`config.mk`:
```
export PLATFORM = asap7
export DESIGN_NAME = fifo_port_arbiter
export DESIGN_NICKNAME = d
export VERILOG_FILES = /design/src/rtl/fifo_pkg.sv /design/src/rtl/rr_arb2.sv /design/src/rtl/fifo_port_arbiter.sv
export SDC_FILE = /design/constraint.sdc
export NUM_CORES = 1
export LEC_CHECK = 0
export BUFFER_PORTS_ARGS = -buffer_cell BUFx2_ASAP7_75t_R
export CAP_MARGIN = 0
export CORE_MARGIN = 0.5
export CORE_UTILIZATION = 25
export CORNER = BC
export CTS_CLUSTER_SIZE = 10
export DETAILED_ROUTE_END_ITERATION = 10
export GPL_TIMING_DRIVEN = 0
export PLACE_DENSITY = 0.52
export SETUP_SLACK_MARGIN = 50.0
export SLEW_MARGIN = 20
export SYNTH_ARGS = -nofsm -noshare
export SYNTH_HDL_FRONTEND = slang
export SYNTH_HIERARCHICAL = 1
export SYNTH_MINIMUM_KEEP_SIZE = 0
export SYNTH_SLANG_ARGS = --single-unit
```
`constraint.sdc`:
```
# times in ps, capacitances in fF
create_clock -name clock -period 760 [get_ports clock]
set_clock_uncertainty 5 [all_clocks]
set_input_delay 114 -clock clock [delete_from_list [all_inputs] [get_ports clock]]
set_output_delay 114 -clock clock [all_outputs]
set_load 1 [all_outputs]
```
`src/rtl/fifo_pkg.sv`:
```
// Shared definitions for the FIFO port arbiter slice.
// Holds the default data width, the sequencer state encoding and the
// {read,write} command encoding driven onto the FIFO control pins.
package fifo_pkg;

  localparam int WIDTH_DEF = 4;

  // Sequencer states: wait for work, hold a command until the FIFO
  // accepts it, then spend one cycle acknowledging.
  typedef enum logic [1:0] {
    IDLE   = 2'd0,
    HOLD   = 2'd1,
    SETTLE = 2'd2
  } state_t;

  // Command word as {read, write}.
  typedef enum logic [1:0] {
    CMD_NONE = 2'b00,
    CMD_WR   = 2'b01,
    CMD_RD   = 2'b10,
    CMD_RW   = 2'b11
  } cmd_t;

  // Build a command word from independent read/write eligibility bits.
  function automatic cmd_t make_cmd(input logic rd, input logic wr);
    return cmd_t'({rd, wr});
  endfunction

endpackage

```
`src/rtl/rr_arb2.sv`:
```
// Two-requester round-robin pick.
// Ports:
//   req    - request bits from producer 0 (bit 0) and producer 1 (bit 1)
//   rr_ptr - producer favoured when both request
//   grant  - one-hot grant, or zero when nobody requests
module rr_arb2 (
  input  logic [1:0] req,
  input  logic       rr_ptr,
  output logic [1:0] grant
);

  // A lone requester always wins; a tie goes to whoever rr_ptr favours.
  always_comb begin
    grant = req;
    if (req == 2'b11) begin
      grant = rr_ptr ? 2'b10 : 2'b01;
    end
  end

endmodule

```
`src/rtl/fifo_port_arbiter.sv`:
```
// Sequencer/arbiter in front of a slow-strobed synchronous FIFO.
// Shares the FIFO write port between two producers (round-robin), schedules
// reads for one consumer, holds each command until the FIFO's accept strobe
// and returns one-cycle acknowledges.
// Ports:
//   clock, reset          - system clock, synchronous active-high reset
//   tick                  - FIFO accept strobe (FIFO samples read/write here)
//   wr_req, wr_data0/1    - producer level requests and their data
//   wr_ack                - per-producer one-cycle write acknowledge
//   rd_req, rd_ack        - consumer level request and one-cycle acknowledge
//   fifo_read/write/in    - command pins driven to the FIFO
//   fifo_empty/full       - FIFO status flags
//   busy                  - command in flight (HOLD or SETTLE)
//   timeout_err           - sticky flag, set when a held command was aborted
module fifo_port_arbiter
  import fifo_pkg::*;
#(
  parameter int WIDTH   = WIDTH_DEF,
  parameter int TIMEOUT = 32'd50000000,
  parameter int TO_BITS = 26
) (
  input  logic             clock,
  input  logic             reset,
  input  logic             tick,
  input  logic [1:0]       wr_req,
  input  logic [WIDTH-1:0] wr_data0,
  input  logic [WIDTH-1:0] wr_data1,
  output logic [1:0]       wr_ack,
  input  logic             rd_req,
  output logic             rd_ack,
  output logic             fifo_read,
  output logic             fifo_write,
  output logic [WIDTH-1:0] fifo_in,
  input  logic             fifo_empty,
  input  logic             fifo_full,
  output logic             busy,
  output logic             timeout_err
);

  // Last counter value tolerated in HOLD before the command is abandoned.
  localparam logic [TO_BITS-1:0] TO_LAST = TO_BITS'(TIMEOUT - 1);

  state_t             state_q, state_d;
  cmd_t               cmd_q, cmd_d;
  logic [WIDTH-1:0]   data_q, data_d;
  logic               winner_q, winner_d;
  logic               rr_ptr_q, rr_ptr_d;
  logic [TO_BITS-1:0] to_cnt_q, to_cnt_d;
  logic               to_err_q, to_err_d;
  logic [1:0]         wr_ack_q, wr_ack_d;
  logic               rd_ack_q, rd_ack_d;
  logic [1:0]         grant;
  logic               rd_ok, wr_ok;

  // Requests that would misuse the FIFO simply stay pending.
  assign rd_ok = rd_req & ~fifo_empty;
  assign wr_ok = (|wr_req) & ~fifo_full;

  rr_arb2 u_arb (
    .req    (wr_req),
    .rr_ptr (rr_ptr_q),
    .grant  (grant)
  );

  // Next-state logic. The timeout counter defaults to zero so it only
  // accumulates while a command waits in HOLD. Acks are produced on the
  // tick edge so they are visible during SETTLE, one cycle after tick.
  always_comb begin
    state_d  = state_q;
    cmd_d    = cmd_q;
    data_d   = data_q;
    winner_d = winner_q;
    rr_ptr_d = rr_ptr_q;
    to_cnt_d = '0;
    to_err_d = to_err_q;
    wr_ack_d = 2'b00;
    rd_ack_d = 1'b0;
    case (state_q)
      IDLE: begin
        if (rd_ok | wr_ok) begin
          cmd_d    = make_cmd(rd_ok, wr_ok);
          data_d   = wr_ok ? (grant[1] ? wr_data1 : wr_data0) : '0;
          winner_d = grant[1];
          state_d  = HOLD;
        end
      end
      HOLD: begin
        if (tick) begin
          state_d  = SETTLE;
          cmd_d    = CMD_NONE;
          data_d   = '0;
          wr_ack_d = cmd_q[0] ? (winner_q ? 2'b10 : 2'b01) : 2'b00;
          rd_ack_d = cmd_q[1];
        end else if (to_cnt_q == TO_LAST) begin
          state_d  = IDLE;
          cmd_d    = CMD_NONE;
          data_d   = '0;
          to_err_d = 1'b1;
        end else begin
          to_cnt_d = to_cnt_q + TO_BITS'(1);
        end
      end
      SETTLE: begin
        state_d = IDLE;
        if (wr_ack_q != 2'b00) begin
          rr_ptr_d = ~winner_q;
        end
      end
      default: begin
        state_d = IDLE;
        cmd_d   = CMD_NONE;
        data_d  = '0;
      end
    endcase
  end

  // State register; reset drops any in-flight command without acking it.
  always_ff @(posedge clock) begin
    if (reset) begin
      state_q  <= IDLE;
      cmd_q    <= CMD_NONE;
      data_q   <= '0;
      winner_q <= 1'b0;
      rr_ptr_q <= 1'b0;
      to_cnt_q <= '0;
      to_err_q <= 1'b0;
      wr_ack_q <= 2'b00;
      rd_ack_q <= 1'b0;
    end else begin
      state_q  <= state_d;
      cmd_q    <= cmd_d;
      data_q   <= data_d;
      winner_q <= winner_d;
      rr_ptr_q <= rr_ptr_d;
      to_cnt_q <= to_cnt_d;
      to_err_q <= to_err_d;
      wr_ack_q <= wr_ack_d;
      rd_ack_q <= rd_ack_d;
    end
  end

  assign fifo_read   = cmd_q[1];
  assign fifo_write  = cmd_q[0];
  assign fifo_in     = data_q;
  assign wr_ack      = wr_ack_q;
  assign rd_ack      = rd_ack_q;
  assign busy        = (state_q != IDLE);
  assign timeout_err = to_err_q;

endmodule

```
==> reports/qor.csv, run 1 <==
metric;value;unit
chipHeight;11.2;um
layout_worst_path_cycle_share;35.1;%
wire_per_inst;1.36;um
grt_max_degree;12;
slew_viol_final;0;
port_buffers;25;
hold_ws;31.9;ps
core;101;um^2
p_total;139;uW
syn-num-nets;212;
post_drt_via_cell_ratio;5.50;
cp_max_fo;8;
fmax;3750;MHz
syn_area_per_cell;0.132;um^2
ctsHoldBuffers;0;
layout.nets;244;
clk_latency;39;ps
synthCells;196;
wl_m2;194;um
dp_hpwl;299;um
setup_viol_count_final;0;
final_util;30.2;%
io_pins;27;
gp_congestion;0.495;
dr_wl_m3;174;um
dr_total_vias;1662;
cts_max_level;2;
track_usage;4.27;%
root_buffer;BUFx2;
placementRows;37;
pwr_density_cell;4550;nW/um^2
cts_max_path_buffers;2;
dr.pass1.iters;2;
worstPathArrival;296;ps
grt_setup_unrepaired;false;
slew_headroom;86.9;%
finalSetupTns;0;ps
netlist_area;25.8;um^2
p_leak;18.8;nW
drc;0;
cts_sinks;40;
wl_m4;35;um
cts_resized;0;
numCtsBuffers;5;
hold_path_class;flop to flop;
grt_remaining_overflow;0;
postRouteAntennaNets;0;
drive_above_1_share;35.5;%
syn2layout_area_growth;18.0;%
initial_core_util;25.6;%
cp-end-kind;flop;
die_w;11.2;um
die_area;124;um^2
cap_violations;0;
n_fill_cell;472;
grt_pass1_wl;686;um
worst_pin_slew;41.9;ps
antennaDiodeCount;0;
drt_iter0_drc;16;
period_needed;267;ps
critPathRequiredTime;790;ps
place_ws;485;ps
ir_worst_vdd;0.000823;V
outcome;finished clean;
worstSetupStartpointType;flop;
post_cts.repair.setup_buffers;0;
hold_viol;0;
cts_tree;built;
timing.final.ws_setup;493;ps
yosys_warnings;33;
worstSetupPathType;flop to flop;
grt_pass1_vias;1583;
path_clk_slew;27;ps
r2r_setup_slack;493;ps
drt-total-wl;410;um
==> layout make-up <==
cell class	instances	area [um^2]	area share, %
Tap cell	74	2.16	7.09
Multi-Input combinational cell	124	12.5	41.0
Clock buffer	7	0.671	2.20
Sequential cell	40	11.7	38.3
Inverter	27	1.20	3.93
Buffer	5	0.437	1.44
Timing Repair Buffer	25	1.82	5.99
==> per-stage QoR <==
stage	std cells	area [um^2]
after floorplan	196	25.8
after global placement	295	29.8
after detailed placement	295	29.8
after CTS	302	30.4
after global routing	302	30.4
final	302	30.4
==> worst paths after layout <==
check,depth (start not counted),start,to
max reg2reg,7,to_cnt_q[0],to_cnt_q[25]
min reg2reg,1,timeout_err,timeout_err
min,1,timeout_err,timeout_err
max,7,to_cnt_q[0],to_cnt_q[25]
==> report_power, final <==
part | internal [mW] | switching [mW]
Combinational | 0.00601 | 0.00620
Clock | 0.0195 | 0.0254
Sequential | 0.0806 | 0.000862
Total | 0.106 | 0.0324
==> worst max-delay path: stages, from the launching register on <==
cell	delay (ps)
DFFHQNx1	52
OR5x2	48
OR4x2	43
OR4x1	31
BUFx6f	16
OR3x2	26
XOR2x2	25
AND2x4	13
==> flip-flops by register name (all words and copies together), names as in the netlist <==
name	flops
rd_ack	1
fifo_in	4
timeout_err	1
wr_ack	2
state_q	2
winner_q	1
to_cnt_q	26
rr_ptr_q	1
cmd_q	2
==> cell usage in the layout (no fill, tap or decap) <==
cell type  instances
NAND2x1           19
OR4x2              2
DFFHQNx1          40
OA211x2            4
NOR2x1             6
OR3x4              4
OA21x2             2
OR2x4              5
AO21x1             9
AO32x1             4
AOI21x1            1
BUFx12             1
XOR2x2             5
XNOR2x2            1
AND3x1            21
OR3x1              5
AND2x4             1
BUFx2             35
INVx1             26
AND4x1             2
BUFx6f             1
AO22x1             1
OR2x2              3
NAND3x1            1
OR4x1              7
OAI21x1            5
OR5x2              1
AND2x2            12
INVx2              1
OR3x2              3
==> metal layers <==
metal / global-route usage [%] / vias up / part of all wire (%)
M1: - / 716 / -
M4: 1.87 / 7 / 8.5
M6: 0 / 0 / 0
M7: 0 / - / 0
M2: 10.3 / 884 / 47
M3: 7.73 / 55 / 42
M5: 1.02 / 0 / 1.2
Note: power is estimated with default switching activity, not from simulation.
==> run 2, diff against run 1 <==
--- a/config.mk
+++ b/config.mk
@@ -13,7 +13,7 @@
 export CTS_CLUSTER_SIZE = 10
 export DETAILED_ROUTE_END_ITERATION = 10
 export GPL_TIMING_DRIVEN = 0
-export PLACE_DENSITY = 0.52
+export PLACE_DENSITY = 0.53
 export SETUP_SLACK_MARGIN = 50.0
 export SLEW_MARGIN = 20
 export SYNTH_ARGS = -nofsm -noshare
==> constraint.sdc (replaced) <==
# times in ps, capacitances in fF
create_clock -name clock -period 245 [get_ports clock]
set_clock_uncertainty 5 [all_clocks]
set_input_delay 36.75 -clock clock [delete_from_list [all_inputs] [get_ports clock]]
set_output_delay 36.75 -clock clock [all_outputs]
set_load 1 [all_outputs]
==> reports/qor.csv, run 2 (synthesized netlist as in run 1, its figures left out) <==
metric;value;unit;change
outcome;finished clean;;
gp_congestion;0.485;;-2.0%
cts_sinks;40;;unchanged
cts_max_path_buffers;2;;unchanged
cp_max_fo;5;;-3
cap_violations;0;;unchanged
period_needed;233;ps;-33.4 ps
clk_latency;39;ps;about the same
grt_max_degree;12;;unchanged
worst_pin_slew;40.4;ps;-1.42 ps
drt-total-wl;414;um;+0.98%
io_pins;27;;unchanged
grt_pass1_wl;693;um;+1.0%
p_leak;20.6;nW;+9.4%
layout_worst_path_cycle_share;95.2;%;+60 points
dp_hpwl;297;um;-0.57%
ir_worst_vdd;0.00274;V;+230%
crit_slowest_cell;DFFHQNx1;;
slew_headroom;87.4;%;+0.44 points
drive_above_1_share;39.1;%;+3.5 points
worstSetupStartpointType;flop;;
crit_path_cell_trace;OR5x2 -> OR4x2 -> OR4x1 -> BUFx6f -> OR3x2 -> XOR2x2 -> AND2x4;;
wl_m2;187;um;-3.6%
root_buffer;BUFx2;;
hold_path_class;input pin to flop;;
startpoint;to_cnt_q[3];;
core;101;um^2;unchanged
syn2layout_area_growth;22.2;%;
grt_setup_unrepaired;true;;
ff2ff_path_depth;7;;unchanged
grt_remaining_overflow;0;;unchanged
slew_viol_final;0;;unchanged
numCtsBuffers;5;;unchanged
cp_slowest_stage_delay;45;ps;-7 ps
seqCellArea;11.7;um^2;unchanged
whs_path_depth;2;;+1
die_area;124;um^2;unchanged
cts_max_level;2;;unchanged
critPathCapture;to_cnt_q[25];;
largest_reg_flops;26;;unchanged
hold_start;reset;;
post_drt_via_cell_ratio;5.37;;-2.4%
finalSetupTns;0;ps;unchanged
layout.nets;254;;+4.1%
crit_buf_inv;1;;unchanged
cts_tree;built;;
dr_wl_m3;183;um;+5.2%
final_common_cell;DFFHQNx1;;
track_usage;4.31;%;+0.033 points
dr_total_vias;1676;;+0.84%
port_buffers;25;;unchanged
reg2reg_from;to_cnt_q[3];;
drc;0;;unchanged
dr.pass1.iters;2;;unchanged
drt_iter0_drc;32;;+16
path_clk_slew;26;ps;about the same
cts_resized;0;;unchanged
n_fill_cell;468;;-0.85%
die_w;11.2;um;unchanged
cp-end-kind;flop;;
final_cell_mix;DFFHQNx1, BUFx2, INVx1;;
placementRows;37;;unchanged
top_register;to_cnt_q;;
pwr_density_cell;13300;nW/um^2;+190%
critPathRequiredTime;272;ps;-518 ps
initial_core_util;25.6;%;unchanged
setup_viol_count_final;0;;unchanged
worstPathArrival;260;ps;-36 ps
cp_num_cells;7;;unchanged
fmax;4290;MHz;+14%
wl_m4;35;um;unchanged
r2r-end;to_cnt_q[25];;
chipHeight;11.2;um;unchanged
wire_per_inst;1.33;um;-2.3%
postRouteAntennaNets;0;;unchanged
crit_family;simple AND/OR/NAND/NOR gates;;
r2r_setup_slack;12;ps;-482 ps
antennaDiodeCount;0;;unchanged
multiInputGateArea;12.6;um^2;+1.1%
worstSetupPathType;flop to flop;;
grt_pass1_vias;1628;;+2.8%
hold_viol;0;;unchanged
final_util;31.2;%;+1.1 points
-- run 2: cell type report --
cell class / count / area share (%)
Tap cell: 74 / 6.85
Timing Repair Buffer: 35 / 8.56
Sequential cell: 40 / 37.0
Clock buffer: 7 / 1.90
Inverter: 27 / 3.79
Buffer: 5 / 1.85
Multi-Input combinational cell: 124 / 40.1
-- run 2: power by group --
| group | switching [mW] | total, mW | internal [mW] | leakage (nW) |
|---|---|---|---|---|
| registers | 0.00241 | 0.252 | 0.250 | 6.58 |
| logic | 0.0197 | 0.0403 | 0.0205 | 13.6 |
| clock network | 0.0789 | 0.126 | 0.0473 | 0.391 |
-- run 2: routing by layer --
layer / part of all wire, % / global-route usage [%]
M7: 0 / 0
M6: 0 / 0
M2: 45 / 9.96
M5: 1.7 / 1.15
M3: 44 / 8.13
M4: 8.5 / 1.80
-- run 2: worst min path at each step --
| stage | to | slack [ps] |
|---|---|---|
| final | timeout_err | 5 |
| after global routing | timeout_err | 4 |
| after CTS | timeout_err | 5 |
| after detailed placement | timeout_err | 33 |
| after global placement | timeout_err | 31 |
| after floorplan | timeout_err | 30 |
-- run 2: stage by stage --
step | setup WS, ps | hold slack, ps | total power [mW] | area (um^2) | std cells
after global placement | -24.4 | 31.4 | 0.302 | 30.0 | 295
after global routing | 6.33 | 3.61 | 0.430 | 31.5 | 312
after floorplan | -14.8 | 30.3 | 0.290 | 26.1 | 196
after detailed placement | -26.4 | 32.7 | 0.302 | 30.0 | 295
after CTS | 9.83 | 4.64 | 0.422 | 31.3 | 310
final | 11.8 | 5.21 | 0.419 | 31.5 | 312
-- run 2: timing repair --
action                                  CTS  global route
pin swaps                                 9             3
endpoints found under the setup margin   34            34
setup buffers                             8             2
hold buffers                              0             0
